[src/rtl/mem_bus_pkg.sv]
// mem_bus_pkg: shared state encoding and default window/timeout.
package mem_bus_pkg;
  localparam logic [1:0] IDLE     = 2'd0;
  localparam logic [1:0] INT_RD   = 2'd1;
  localparam logic [1:0] EXT_WAIT = 2'd2;
  localparam logic [1:0] EXT_DONE = 2'd3;

  localparam logic [31:0] DEF_INT_LOWER = 32'h800;
  localparam logic [31:0] DEF_INT_UPPER = 32'hBFF;
  localparam int          DEF_TIMEOUT   = 16;
  localparam int          CNT_W         = 16;
endpackage

[src/rtl/mem_bus_controller_addr_window_cmp.sv]
// addr_window_cmp: inclusive unsigned address window test.
module addr_window_cmp (
  input  logic [31:0] Address,
  input  logic [31:0] lower,
  input  logic [31:0] upper,
  output logic        hit
);
  assign hit = (Address >= lower) && (Address <= upper);
endmodule

[src/rtl/mem_bus_controller.sv]
// mem_bus_controller: routes CPU accesses to internal RAM or
// to an external handshaked memory with a wait timeout.
module mem_bus_controller
  import mem_bus_pkg::*;
#(
  parameter logic [31:0] INT_LOWER = DEF_INT_LOWER,
  parameter logic [31:0] INT_UPPER = DEF_INT_UPPER,
  parameter int          TIMEOUT   = DEF_TIMEOUT
) (
  input  logic        CLK,
  input  logic        Reset,
  input  logic [31:0] Address,
  input  logic [31:0] WrData,
  input  logic        Rd,
  input  logic        Wr,
  output logic        Stall,
  output logic [31:0] RdData,
  output logic [9:0]  IntAddr,
  output logic        IntWe,
  output logic [31:0] IntWrData,
  input  logic [31:0] IntRdData,
  output logic        ExtReq,
  output logic        ExtWe,
  output logic [31:0] ExtAddr,
  output logic [31:0] ExtWrData,
  input  logic        ExtAck,
  input  logic [31:0] ExtRdData,
  output logic        BusError
);
  localparam logic [CNT_W-1:0] TO_LAST = CNT_W'(TIMEOUT - 1);

  logic [1:0]       state;
  logic [CNT_W-1:0] cnt;
  logic [31:0]      rd_q;
  logic             hit;
  logic             idle;
  logic             waiting;
  logic             acc_wr_int;
  logic             acc_rd_int;
  logic             acc_ext;
  logic             to_hit;

  addr_window_cmp u_win (
    .Address (Address),
    .lower   (INT_LOWER),
    .upper   (INT_UPPER),
    .hit     (hit)
  );

  assign idle       = (state == IDLE);
  assign waiting    = (state == EXT_WAIT);
  assign acc_wr_int = idle & hit & Wr;
  assign acc_rd_int = idle & hit & Rd & ~Wr;
  assign acc_ext    = idle & ~hit & (Rd | Wr);
  // an ack in the last allowed cycle wins over the timeout
  assign to_hit     = waiting & ~ExtAck & (cnt == TO_LAST);

  assign Stall     = ~Reset & (acc_rd_int | acc_ext | waiting);
  assign IntWe     = ~Reset & acc_wr_int;
  assign BusError  = ~Reset & to_hit;
  assign IntAddr   = Address[11:2] - INT_LOWER[11:2];
  assign IntWrData = WrData;
  assign RdData    = (state == INT_RD) ? IntRdData : rd_q;

  always_ff @(posedge CLK or posedge Reset) begin
    if (Reset) begin
      state     <= IDLE;
      cnt       <= '0;
      rd_q      <= '0;
      ExtReq    <= 1'b0;
      ExtWe     <= 1'b0;
      ExtAddr   <= '0;
      ExtWrData <= '0;
    end else begin
      unique case (state)
        IDLE: begin
          if (acc_ext) begin
            ExtAddr   <= Address;
            ExtWrData <= WrData;
            ExtWe     <= Wr;
            ExtReq    <= 1'b1;
            cnt       <= '0;
            state     <= EXT_WAIT;
          end else if (acc_rd_int) begin
            state <= INT_RD;
          end
        end
        INT_RD: state <= IDLE;
        EXT_WAIT: begin
          cnt <= cnt + 1'b1;
          if (ExtAck) begin
            rd_q   <= ExtRdData;
            ExtReq <= 1'b0;
            ExtWe  <= 1'b0;
            state  <= EXT_DONE;
          end else if (to_hit) begin
            rd_q   <= '0;
            ExtReq <= 1'b0;
            ExtWe  <= 1'b0;
            state  <= EXT_DONE;
          end
        end
        EXT_DONE: state <= IDLE;
        default:  state <= IDLE;
      endcase
    end
  end
endmodule

[config.mk]
export PLATFORM = asap7
export DESIGN_NAME = mem_bus_controller
export DESIGN_NICKNAME = d
export VERILOG_FILES = /design/src/rtl/mem_bus_pkg.sv /design/src/rtl/mem_bus_controller_addr_window_cmp.sv /design/src/rtl/mem_bus_controller.sv
export SDC_FILE = /design/constraint.sdc
export NUM_CORES = 1
export LEC_CHECK = 0
export BUFFER_PORTS_ARGS = -buffer_cell BUFx2_ASAP7_75t_R
export CELL_PAD_IN_SITES_DETAIL_PLACEMENT = 1
export CELL_PAD_IN_SITES_GLOBAL_PLACEMENT = 1
export CORE_UTILIZATION = 36
export CORNER = TC
export CTS_BUF_LIST = BUFx8_ASAP7_75t_R
export DETAILED_ROUTE_END_ITERATION = 16
export PLACE_DENSITY_LB_ADDON = 0.25
export SYNTH_ARGS = -nofsm -noshare
export SYNTH_HDL_FRONTEND = slang
export SYNTH_SLANG_ARGS = --single-unit
[constraint.sdc]
# times in ps, capacitances in fF
create_clock -name CLK -period 2360 [get_ports CLK]
set_clock_uncertainty 10 [all_clocks]
set_input_delay 708 -clock CLK [delete_from_list [all_inputs] [get_ports CLK]]
set_output_delay 708 -clock CLK [all_outputs]
set_load 1 [all_outputs]
==> impl_results.md, run 1 <==
- Cell area after synthesis: 88.7 um^2
- Reg-to-Reg End: ExtAddr[28]$_DFFE_PP0P_
- Reg2reg setup slack: slightly below 2000 ps
- Synth cell types: 32
- RD Place Congestion: 0.553
- Clock Tree Buf Depth: 2
- Drt pass-1 iters: 4
- Place WS: 687 ps
- Initial Util: 0.368
- Fin nets: 1108
- Core area: 241 um^2
- Cell count after synthesis: between 600 and 700
- Die height: between 15 and 20 um
- RSZ-0062 raised after global routing: no
- Ant. Diodes: 0
- Fmax: 0.599 GHz
- Register area share after synthesis: 0.496
- Worst slew pin tran: ~270 ps
- Rows: 57
- Worst-path clk slew: between 15 and 20 ps
- DRC Markers: 0
- P_leak: around 77 nW
- Fin. Hold Viols: 0
- Vias/cell: roughly 6.4
- Design area: around 120 um^2
- Port bufs: around 280
- M4 WL: 263 um
- Crit path kind: in -> out
- Iter 0 DRT Violations: roughly 130
- Vias in the first global route: about 6800
- Final wirelength: 2.32 mm
- Number of gates resized after cts: 0
- Crit path launch type: input pin
- Root buffer cell: BUFx8
- Syn Area/Cell: roughly 0.14 um^2
- Post-Place Cell Area: approximately 110 um^2
- I/O Pins: about 280
- Die area: about 310 um^2
- Worst vdd ir: about 0.71 mV
- Crit Path Max Fanout: 33
- Drt wl/cell: between 2 and 2.5 um
- Min-Delay Path Class: reg -> reg
- First-pass GRT wire length: 3.60 mm
- Largest net degree at the start of global routing: 69
- Max-cap violations: 0
- CTS Buf Count: 17
- Wire length on M3: approximately 1 mm
- Final setup viols: 0
- Post-route ant nets: 0
- PD cells: roughly 2700 mW/mm^2
- Final worst slack: between 600 and 700 ps
- Share of cells above drive strength 1: 0.410
- Worst Path Arrival: about 950 ps
- Clk sinks: 116
- CTS H-Tree Depth: 4
- Overall power: roughly 0.00031 W
- Fin crit period: around 1700 ps
- Flop and latch count out of synthesis: approximately 120
- TritonCTS clock tree: done
- Post-CTS setup buffer count: 0
- WL M2: roughly 940 um
- Clk Latency, worst-skew pair: slightly above 60 ps
- Final setup TNS: 0 ps
- Crit path from: Wr
- Total gr overflow: 0
- Final Hold Slack: roughly 57 ps
- Worst EP required: 1642 ps
- Routed vias: 7091
- Filler Cell Count: around 1700
- Status: complete, no violations
- Worst-case reg-to-reg path depth: 4
- Global Route Usage Sum: 0.0888
- DP HPWL: roughly 1.7 mm
- Layout overhead on the synthesized area: 30.1%
- Slew headroom: 0.144
- Synth warn: 1
- Top Layer Used: M5
- CP endpoint kind: output pin
- Hold_buf cts: 0
- Crit path to: Stall
- Final Cycle Share: 0.708
- Die width: 17.7 um
- Final slew viol count: 0
- Crit Reg-Reg Startpoint: state[0]$_DFFE_PP0P_
final cells by class:
cell class                 instances  area, um^2  share of cell area
sequential                       116        44.0               0.381
clock buffer                      18        3.15              0.0273
timing repair buffer             277        20.2               0.175
clock inverter                    14        1.47              0.0128
multi-input combinational        334        33.1               0.287
inverter                         113        5.03              0.0436
tie                              116        5.07              0.0440
tap                              114        3.32              0.0288
worst min path at each step:
stage	startpoint	endpoint	slack, ps	depth (start not counted)
2_1_floorplan	cnt[14]$_DFFE_PP0P_	cnt[14]$_DFFE_PP0P_	54	1
3_3_place_gp	cnt[14]$_DFFE_PP0P_	cnt[14]$_DFFE_PP0P_	56	1
3_5_place_dp	cnt[14]$_DFFE_PP0P_	cnt[14]$_DFFE_PP0P_	57	1
4_1_cts	cnt[14]$_DFFE_PP0P_	cnt[14]$_DFFE_PP0P_	57	1
5_1_grt	cnt[14]$_DFFE_PP0P_	cnt[14]$_DFFE_PP0P_	59	1
6_report	cnt[14]$_DFFE_PP0P_	cnt[14]$_DFFE_PP0P_	57	1
sequential cells by signal (all words and copies together) (netlist names):
register and flops:
ExtAddr 32, ExtWrData 32, rd_q 32, cnt 16, state 2, ExtReq 1
ExtWe 1
metrics by stage:
step | util | std cells
2_1_floorplan | - | 764
3_3_place_gp | 0.459 | 1070
3_5_place_dp | 0.459 | 1070
4_1_cts | 0.479 | 1102
5_1_grt | 0.479 | 1102
6_report | 0.479 | 1102
report_power, final:
part | switching [W] | total (W) | internal (W)
clock | 0.0000264 | 0.0000551 | 0.0000287
combinational | 0.0000724 | 0.000151 | 0.0000785
sequential | 0.0000136 | 0.000109 | 0.0000949
total | 0.000112 | 0.000315 | 0.000202
worst max-delay path, stage by stage:
cell and delay, ps:
BUFx2 20, OR2x2 62, NAND2x1 36, OA21x2 34, AND2x2 27, INVx2 16, OA21x2 27, BUFx2 21
synthesized netlist by cell type:
cell	count	area share
AND4x1	6	0.0069
AOI22x1	2	0.0033
INVx3	1	0.00082
BUFx2	79	0.065
BUFx3	1	0.00099
DFFASRHQNx1	116	0.50
AND2x2	6	0.0059
AND3x1	5	0.0049
NAND2x1	6	0.0059
AOI21x1	1	0.0013
AND5x1	3	0.0039
OR2x2	8	0.0079
AO32x1	38	0.050
TIEHIx1	1	0.00049
NOR3x1	2	0.0036
OA21x2	73	0.084
NOR2x1	41	0.040
BUFx6f	5	0.0082
OA31x2	1	0.0025
INVx1	110	0.054
INVx2	2	0.0013
AO221x1	1	0.0016
AO31x2	1	0.0026
OR4x1	7	0.0081
OA211x2	2	0.0026
AO21x1	66	0.065
OR3x1	49	0.048
OAI21x1	8	0.011
OAI22x1	1	0.0016
OR5x1	2	0.0026
AOI211x1	4	0.0079
AND4x2	1	0.0013
routing by layer:
layer  track usage  up-vias
M7               0        -
M6               0        0
M5          0.0273        0
M4          0.0482      126
M3           0.158      467
M2           0.208     3817
M1               -     2681
logic make-up (layout without fill, tap and decap cells):
| family | after synthesis | count (layout) | share of synthesized area |
|---|---|---|---|
| compound gates | 198 | 198 | 0.233 |
| buf+inv | 198 | 422 | 0.131 |
| flops | 116 | 116 | 0.496 |
| other cells | 1 | 116 | 0.000493 |
| simple gates | 136 | 136 | 0.140 |
cell usage in the layout, fill, tap and decap left out, types with 3 or more instances in the layout:
| master | count |
|---|---|
| INVx1 | 109 |
| AND5x1 | 3 |
| INVx5 | 3 |
| TIEHIx1 | 116 |
| AOI211x1 | 4 |
| AND2x2 | 6 |
| AND4x1 | 6 |
| NOR2x1 | 41 |
| DFFASRHQNx1 | 116 |
| BUFx2 | 275 |
| OA21x2 | 73 |
| AND3x1 | 5 |
| NAND2x1 | 6 |
| BUFx8 | 18 |
| OR2x2 | 8 |
| INVx2 | 3 |
| OAI21x1 | 8 |
| OR3x1 | 49 |
| INVx4 | 6 |
| OR4x1 | 7 |
| AO21x1 | 66 |
| AO32x1 | 38 |
| INVx3 | 4 |
(Power assumes the default switching activity.)
==> run 2: changes to the inputs <==
--- a/config.mk
+++ b/config.mk
@@ -8,7 +8,7 @@
 export BUFFER_PORTS_ARGS = -buffer_cell BUFx2_ASAP7_75t_R
 export CELL_PAD_IN_SITES_DETAIL_PLACEMENT = 1
 export CELL_PAD_IN_SITES_GLOBAL_PLACEMENT = 1
-export CORE_UTILIZATION = 36
+export CORE_UTILIZATION = 35
 export CORNER = TC
 export CTS_BUF_LIST = BUFx8_ASAP7_75t_R
 export DETAILED_ROUTE_END_ITERATION = 16
==> constraint.sdc (replaced) <==
# times in ps, capacitances in fF
create_clock -name CLK -period 1435 [get_ports CLK]
set_clock_uncertainty 10 [all_clocks]
set_input_delay 430.5 -clock CLK [delete_from_list [all_inputs] [get_ports CLK]]
set_output_delay 430.5 -clock CLK [all_outputs]
set_load 1 [all_outputs]
==> run 2 against run 1 <==
  * Setup slack got worse by 380 ps
  * Critical path depth unchanged
  * Highest routed layer unchanged
  * Critical endpoint unchanged
  * Routed wire length unchanged
  * Sequential cell count unchanged
  * Sequential power increased by 64%
==> impl_results.md, run 2 (synthesis results as in run 1) <==
- Status: complete, no violations (unchanged)
- Final setup viols: 0 (unchanged)
- Fmax: ~0.89 GHz
- Root buffer cell: BUFx8 (unchanged)
- Layout overhead on the synthesized area: 30.1% (about the same)
- GR Util M2: 0.199 (was 0.208)
- Fin. Hold Viols: 0 (unchanged)
- DRC Markers: 0 (unchanged)
- Min-Delay Path Class: reg -> reg (unchanged)
- Rows: 58 (was 57)
- Clk sinks: 116 (unchanged)
- Final wirelength: 2.32 mm (unchanged)
- Number of gates resized after cts: 0 (unchanged)
- P_leak: 77.1 nW (was 76.7 nW)
- Global Route Usage Sum: 0.0863 (was 0.0888)
- Routed vias: 7162 (was 7091)
- Port bufs: 275 (unchanged)
- PD cells: 4500 mW/mm^2 (was 2730 mW/mm^2)
- Worst Min Path Start: cnt[14]$_DFFE_PP0P_ (unchanged)
- Crit path from: Wr (unchanged)
- Slowest-stage cell, CP: OR2x2 (unchanged)
- Worst slew pin tran: 217 ps (was 274 ps)
- Sequential Area: 44.0 um^2 (unchanged)
- Post-route ant nets: 0 (unchanged)
- Ant. Diodes: 0 (unchanged)
- Initial Util: 0.357 (was 0.368)
- Kind of cell adding the most delay to the critical path: simple AND/OR/NAND/NOR gates (unchanged)
- RD Place Congestion: 0.545 (was 0.553)
- I/O Pins: 276 (unchanged)
- Final setup TNS: 0 ps (unchanged)
- Grt peak-use layer: M2 (unchanged)
- Largest net degree at the start of global routing: 65 (was 69)
- Share of cells above drive strength 1: 0.410 (unchanged)
- Post-CTS setup buffer count: 0 (unchanged)
- CTS Buf Count: 17 (unchanged)
- Die width: 17.9 um (was 17.7 um)
- Max-cap violations: 0 (unchanged)
- Hold_buf cts: 0 (unchanged)
- Worst Path Arrival: 683 ps (was 953 ps)
- Worst path max stage delay: 66 ps (was 62 ps)
- Drt pass-1 iters: 4 (unchanged)
- Fin crit period: 1123 ps
- Crit-path cells: BUFx2, OR2x2, NAND2x1, OA21x2, AND2x2, INVx2, OA21x2, BUFx2 (unchanged)
- Worst-path clk slew: 14 ps (was 15 ps)
- Total gr overflow: 0 (unchanged)
- Multi-input logic area: 33.1 um^2 (unchanged)
- Core Util, Final: 0.464 (was 0.479)
- CTS H-Tree Depth: 4 (unchanged)
- Most common cell after layout, fill and taps aside: BUFx2 (unchanged)
- Crit path launch type: input pin (unchanged)
- Vias/cell: 6.49 (was 6.43)
- Most frequent cells in the layout: BUFx2, DFFASRHQNx1, TIEHIx1 (unchanged)
- Clock Tree Buf Depth: 2 (unchanged)
- GR Layer Usage M4: 0.0430 (was 0.0482)
- Iter 0 DRT Violations: 210 (was 132)
- Slew headroom: 0.321 (was 0.144)
- Filler Cell Count: 1685 (was 1713)
- Core area: 249 um^2 (was 241 um^2)
- Overall power: 0.000519 W (was 0.000315 W)
- Crit path kind: in -> out (unchanged)
- Final slew viol count: 0 (unchanged)
- Final Cycle Share: 0.783
- Die height: 17.9 um (was 17.7 um)
- Fin nets: 1110 (was 1108)
- RSZ-0062 raised after global routing: no (unchanged)
- Clk Latency, worst-skew pair: 62 ps (about the same)
- DP HPWL: 1.71 mm (was 1.72 mm)
- Crit path buffers/inverters: 3 (unchanged)
- Drt wl/cell: 2.10 um (about the same)
- CP endpoint kind: output pin (unchanged)
- Worst EP required: 995 ps (was 1642 ps)
- First-pass GRT wire length: 3.55 mm (was 3.60 mm)
- Die area: 321 um^2 (was 313 um^2)
- Crit Path Max Fanout: 33 (unchanged)
- Crit Reg-Reg Startpoint: state[1]$_DFFE_PP0P_ (was state[0]$_DFFE_PP0P_)
- TritonCTS clock tree: done (unchanged)
- Worst vdd ir: 1.12 mV (was 0.707 mV)
- Grt M3 use: 0.154 (was 0.158)
- Top Registers: ExtAddr (32), ExtWrData (32), rd_q (32) (unchanged)
- Vias in the first global route: 6774 (was 6791)
run 2: changes by cell type in the layout (fill, tap and decap cells not counted):
cell,change
BUFx3,+2
BUFx8,+4
CKINVDCx5p33,-1
INVx3,+3
INVx4,-5
INVx5,-2
INVx6,-1
run 2: layout make-up:
type | instances | area share
clock buffer | 22 | 0.0334
clock inverter | 8 | 0.00531
inverter | 113 | 0.0436
multi-input combinational | 334 | 0.287
sequential | 116 | 0.381
tap | 116 | 0.0293
tie | 116 | 0.0440
timing repair buffer | 279 | 0.177
run 2: final timing paths:
check,to,depth (start not counted),slack (ps)
worst max-delay path,Stall,8,312
worst min-delay path,cnt[14]$_DFFE_PP0P_,1,56
worst max register to register,rd_q[7]$_DFFE_PP0P_,4,1013
worst min register to register,cnt[14]$_DFFE_PP0P_,1,56
max in group asynchronous,rd_q[28]$_DFFE_PP0P_,3,911
min in group asynchronous,ExtAddr[17]$_DFFE_PP0P_,2,374
run 2: per-layer routing:
layer / routed length, um / share of wire
M7: 0 / 0
M6: 0 / 0
M5: 106 / 0.046
M4: 256 / 0.11
M3: 1030 / 0.44
M2: 924 / 0.40
run 2: stage by stage:
step | cell area (um^2) | hold WS (ps) | cells | setup slack (ps)
2_1_floorplan | 93.7 | 53.6 | 764 | 96.3
3_3_place_gp | 111 | 57.7 | 1074 | 320
3_5_place_dp | 111 | 57.3 | 1074 | 317
4_1_cts | 115 | 57.0 | 1104 | 315
5_1_grt | 115 | 58.8 | 1104 | 297
6_report | 115 | 56.4 | 1104 | 312
run 2: power breakdown:
group | leakage (nW) | internal [W] | switching, W | total (W)
Clock | 5.92 | 0.0000537 | 0.0000381 | 0.0000918
Sequential | 20.5 | 0.000156 | 0.0000229 | 0.000179
Combinational | 50.6 | 0.000129 | 0.000119 | 0.000248
==> run 3: changes to the inputs <==
--- a/config.mk
+++ b/config.mk
@@ -5,10 +5,11 @@
 export SDC_FILE = /design/constraint.sdc
 export NUM_CORES = 1
 export LEC_CHECK = 0
+export ABC_AREA = 1
 export BUFFER_PORTS_ARGS = -buffer_cell BUFx2_ASAP7_75t_R
 export CELL_PAD_IN_SITES_DETAIL_PLACEMENT = 1
 export CELL_PAD_IN_SITES_GLOBAL_PLACEMENT = 1
-export CORE_UTILIZATION = 35
+export CORE_UTILIZATION = 36
 export CORNER = TC
 export CTS_BUF_LIST = BUFx8_ASAP7_75t_R
 export DETAILED_ROUTE_END_ITERATION = 16
==> constraint.sdc (replaced) <==
# times in ps, capacitances in fF
create_clock -name CLK -period 1090 [get_ports CLK]
set_clock_uncertainty 10 [all_clocks]
set_input_delay 327 -clock CLK [delete_from_list [all_inputs] [get_ports CLK]]
set_output_delay 327 -clock CLK [all_outputs]
set_load 1 [all_outputs]
==> run 3 against run 2 <==
  * Die area is 0.26% higher
  * Non-clock buffer count is 3 higher
  * Clock-buffer cell count is 4 lower
  * Sequential cell count stayed put
  * Combinational power is 32% higher
  * Via count is 2.5% lower
  * Largest power group unchanged
  * Power is 31% higher
  * Cell count is 2.3% higher
  * Clock power is 31% higher
  * Critical path depth stayed put
  * Register-to-register slack worse by 430 ps
==> impl_results.md, run 3 <==
- Final slew viol count: 0 (unchanged)
- Crit path launch type: input pin (unchanged)
- Status: complete, no violations (unchanged)
- DP HPWL: 1.70 mm (was 1.71 mm)
- Layout overhead on the synthesized area: 29.5% (was 30.1%)
- Global Route Usage Sum: 0.0846 (was 0.0863)
- Worst slew pin tran: 241 ps (was 217 ps)
- Fmax: ~1.2 GHz
- Sw power: 0.000250 W (was 0.000180 W)
- Post-synth top area cell: DFFASRHQNx1 (unchanged)
- Final setup viols: 0 (unchanged)
- Hold_buf cts: 0 (unchanged)
- First-pass GRT wire length: 3.50 mm (was 3.55 mm)
- Cell area after synthesis: 91.5 um^2 (was 88.7 um^2)
- Slew headroom: 0.246 (was 0.321)
- Synth cell types: 33 (was 32)
- Min-Delay Path Class: reg -> reg (unchanged)
- Top post-synthesis cells by area: DFFASRHQNx1, AND3x1, INVx1 (was DFFASRHQNx1, OA21x2, AO21x1)
- Number of gates resized after cts: 0 (unchanged)
- Routed vias: 6982 (was 7162)
- Reg-to-Reg End: ExtAddr[2]$_DFFE_PP0P_ (was rd_q[7]$_DFFE_PP0P_)
- Total gr overflow: 0 (unchanged)
- Share of cells above drive strength 1: 0.411 (was 0.410)
- Vias/cell: 6.18 (was 6.49)
- Sw Share: 0.368 (was 0.346)
- DRC Markers: 0 (unchanged)
- Post-synth top cells: INVx1, DFFASRHQNx1, AND3x1 (was DFFASRHQNx1, INVx1, BUFx2)
- Die area: 322 um^2 (was 321 um^2)
- TritonCTS clock tree: done (unchanged)
- Fin crit period: about 860 ps
- Cell count after synthesis: 663 (was 649)
- I/O Pins: 276 (unchanged)
- Ant. Diodes: 0 (unchanged)
- Initial Util: 0.368 (was 0.357)
- Largest net degree at the start of global routing: 71 (was 65)
- Iter 0 DRT Violations: 158 (was 210)
- Max-cap violations: 0 (unchanged)
- Port bufs: 275 (unchanged)
- Reg2reg setup slack: 585 ps (was 1013 ps)
- Final setup TNS: 0 ps (unchanged)
- Flop and latch count out of synthesis: 116 (unchanged)
- Crit Reg-Reg Startpoint: state[0]$_DFFE_PP0P_ (was state[1]$_DFFE_PP0P_)
- Clk sinks: 116 (unchanged)
- Top-area cell type share of the netlist area: 0.481 (was 0.496)
- Worst-case reg-to-reg path depth: 6 (was 4)
- Root buffer cell: BUFx8 (unchanged)
- Cell with the most instances after synthesis: INVx1 (was DFFASRHQNx1)
- Ys flop type: DFFASRHQNx1 (unchanged)
- Worst min-delay path endpoint: ExtReq$_DFFE_PP0P_ (was cnt[14]$_DFFE_PP0P_)
- Clk Latency, worst-skew pair: 62 ps (about the same)
- Sequential fraction of design power: 0.340 (was 0.345)
- Vias in the first global route: 6647 (was 6774)
- Worst Path Arrival: 521 ps (was 683 ps)
- Worst EP required: 753 ps (was 995 ps)
- Place WS: 232 ps (was 317 ps)
- Pint: 0.000430 W (was 0.000339 W)
- Core area: 249 um^2 (unchanged)
- CTS Buf Count: 17 (unchanged)
- Crit Path Max Fanout: 13 (was 33)
- Most common cell after layout, fill and taps aside: BUFx2 (unchanged)
- CP endpoint kind: output pin (unchanged)
- Fin. Hold Viols: 0 (unchanged)
- Most frequent cells in the layout: BUFx2, INVx1, DFFASRHQNx1, TIEHIx1, AND3x1 (was BUFx2, DFFASRHQNx1, TIEHIx1)
- Rows: 58 (unchanged)
- Die width: 17.9 um (about the same)
- RD Place Congestion: 0.536 (was 0.545)
- Combinational power share: 0.483 (was 0.478)
- Worst-path clk slew: 15 ps (was 14 ps)
- Post-CTS setup buffer count: 0 (unchanged)
- Final Cycle Share: 0.787
- Fin nets: 1133 (was 1110)
- Final wirelength: 2.27 mm (was 2.32 mm)
- PD cells: 5740 mW/mm^2 (was 4500 mW/mm^2)
- Hold Crit Depth: 1 (unchanged)
- Drt wl/cell: 2.01 um (was 2.10 um)
- Worst Min Path Start: ExtReq$_DFFE_PP0P_ (was cnt[14]$_DFFE_PP0P_)
- Die height: 17.9 um (about the same)
- P_leak: 78.3 nW (was 77.1 nW)
- Worst vdd ir: 1.60 mV (was 1.12 mV)
- Drt pass-1 iters: 4 (unchanged)
- RSZ-0062 raised after global routing: no (unchanged)
- Synth warn: 1 (unchanged)
- Crit path kind: in -> out (unchanged)
- Clock power share: 0.177 (about the same)
- Post-route ant nets: 0 (unchanged)
- Register area share after synthesis: 0.481 (was 0.496)
- Final worst slack: 232 ps (was 312 ps)
- Top Registers: ExtAddr (32), ExtWrData (32), rd_q (32) (unchanged)
- Async SR Flop Fraction: 1.00 (unchanged)
- Clock Tree Buf Depth: 2 (unchanged)
- Syn Area/Cell: 0.138 um^2 (was 0.137 um^2)
- CTS H-Tree Depth: 4 (unchanged)
==> run 3: worst max-delay path, stage by stage <==
cell     delay (ps)
BUFx2            17
NOR2x1           13
NAND2x1          12
NOR2x1           21
NAND3x2          19
AOI21x1          60
AOI21x1          23
BUFx2            26
==> run 3: routing by layer <==
layer	wire length, um	vias to the layer above	GRT usage
M1	-	2641	-
M2	875	3783	0.191
M3	1050	387	0.160
M4	186	171	0.0289
M5	155	0	0.0389
M6	0	0	0
M7	0	-	0
==> run 3: worst max path at each step <==
stage | start | to | slack, ps | cells past startpoint
CTS | Address[23] | Stall | 231 | 8
detailed placement | Address[27] | Stall | 232 | 8
global route | Address[23] | Stall | 222 | 8
global placement | Address[23] | Stall | 232 | 8
floorplan | Reset | IntWe | 10 | 2
finish | Address[23] | Stall | 232 | 8
==> run 3: kinds of logic (layout without fill, tap and decap cells) <==
kind of cell           after synthesis  after routing  share of synthesized area
buffers and inverters              200            435                      0.130
AO/OA/AOI/OAI                      158            158                      0.194
XOR/XNOR                             6              6                     0.0105
other                                1            116                   0.000478
flip-flops                         116            116                      0.481
AND/OR/NAND/NOR                    182            182                      0.184
==> run 3: layout make-up <==
| class | instances | area, um^2 |
|---|---|---|
| tap | 116 | 3.38 |
| tie | 116 | 5.07 |
| clock inverter | 14 | 1.28 |
| fill | 1746 | 130 |
| inverter | 121 | 5.38 |
| timing repair buffer | 282 | 20.7 |
| multi-input combinational | 346 | 35.6 |
| sequential | 116 | 44.0 |
| clock buffer | 18 | 3.15 |
==> run 3: stage by stage <==
stage / cells / hold slack [ps] / power, W / util / instance area, um^2
floorplan: 778 / 45.1 / 0.000471 / - / 96.5
global placement: 1097 / 46.9 / 0.000563 / 0.459 / 114
detailed placement: 1097 / 47.3 / 0.000566 / 0.459 / 114
CTS: 1129 / 46.9 / 0.000686 / 0.477 / 118
global route: 1129 / 47.9 / 0.000707 / 0.477 / 118
finish: 1129 / 46.6 / 0.000680 / 0.477 / 118
==> run 3: power groups by stage <==
stage	clock network [W]	registers (W)	logic, W
3_3_place_gp	0	0.000234	0.000330
4_1_cts	0.000122	0.000232	0.000332
2_1_floorplan	0	0.000231	0.000239
5_1_grt	0.000126	0.000235	0.000346
3_5_place_dp	0	0.000235	0.000330
6_report	0.000120	0.000231	0.000328
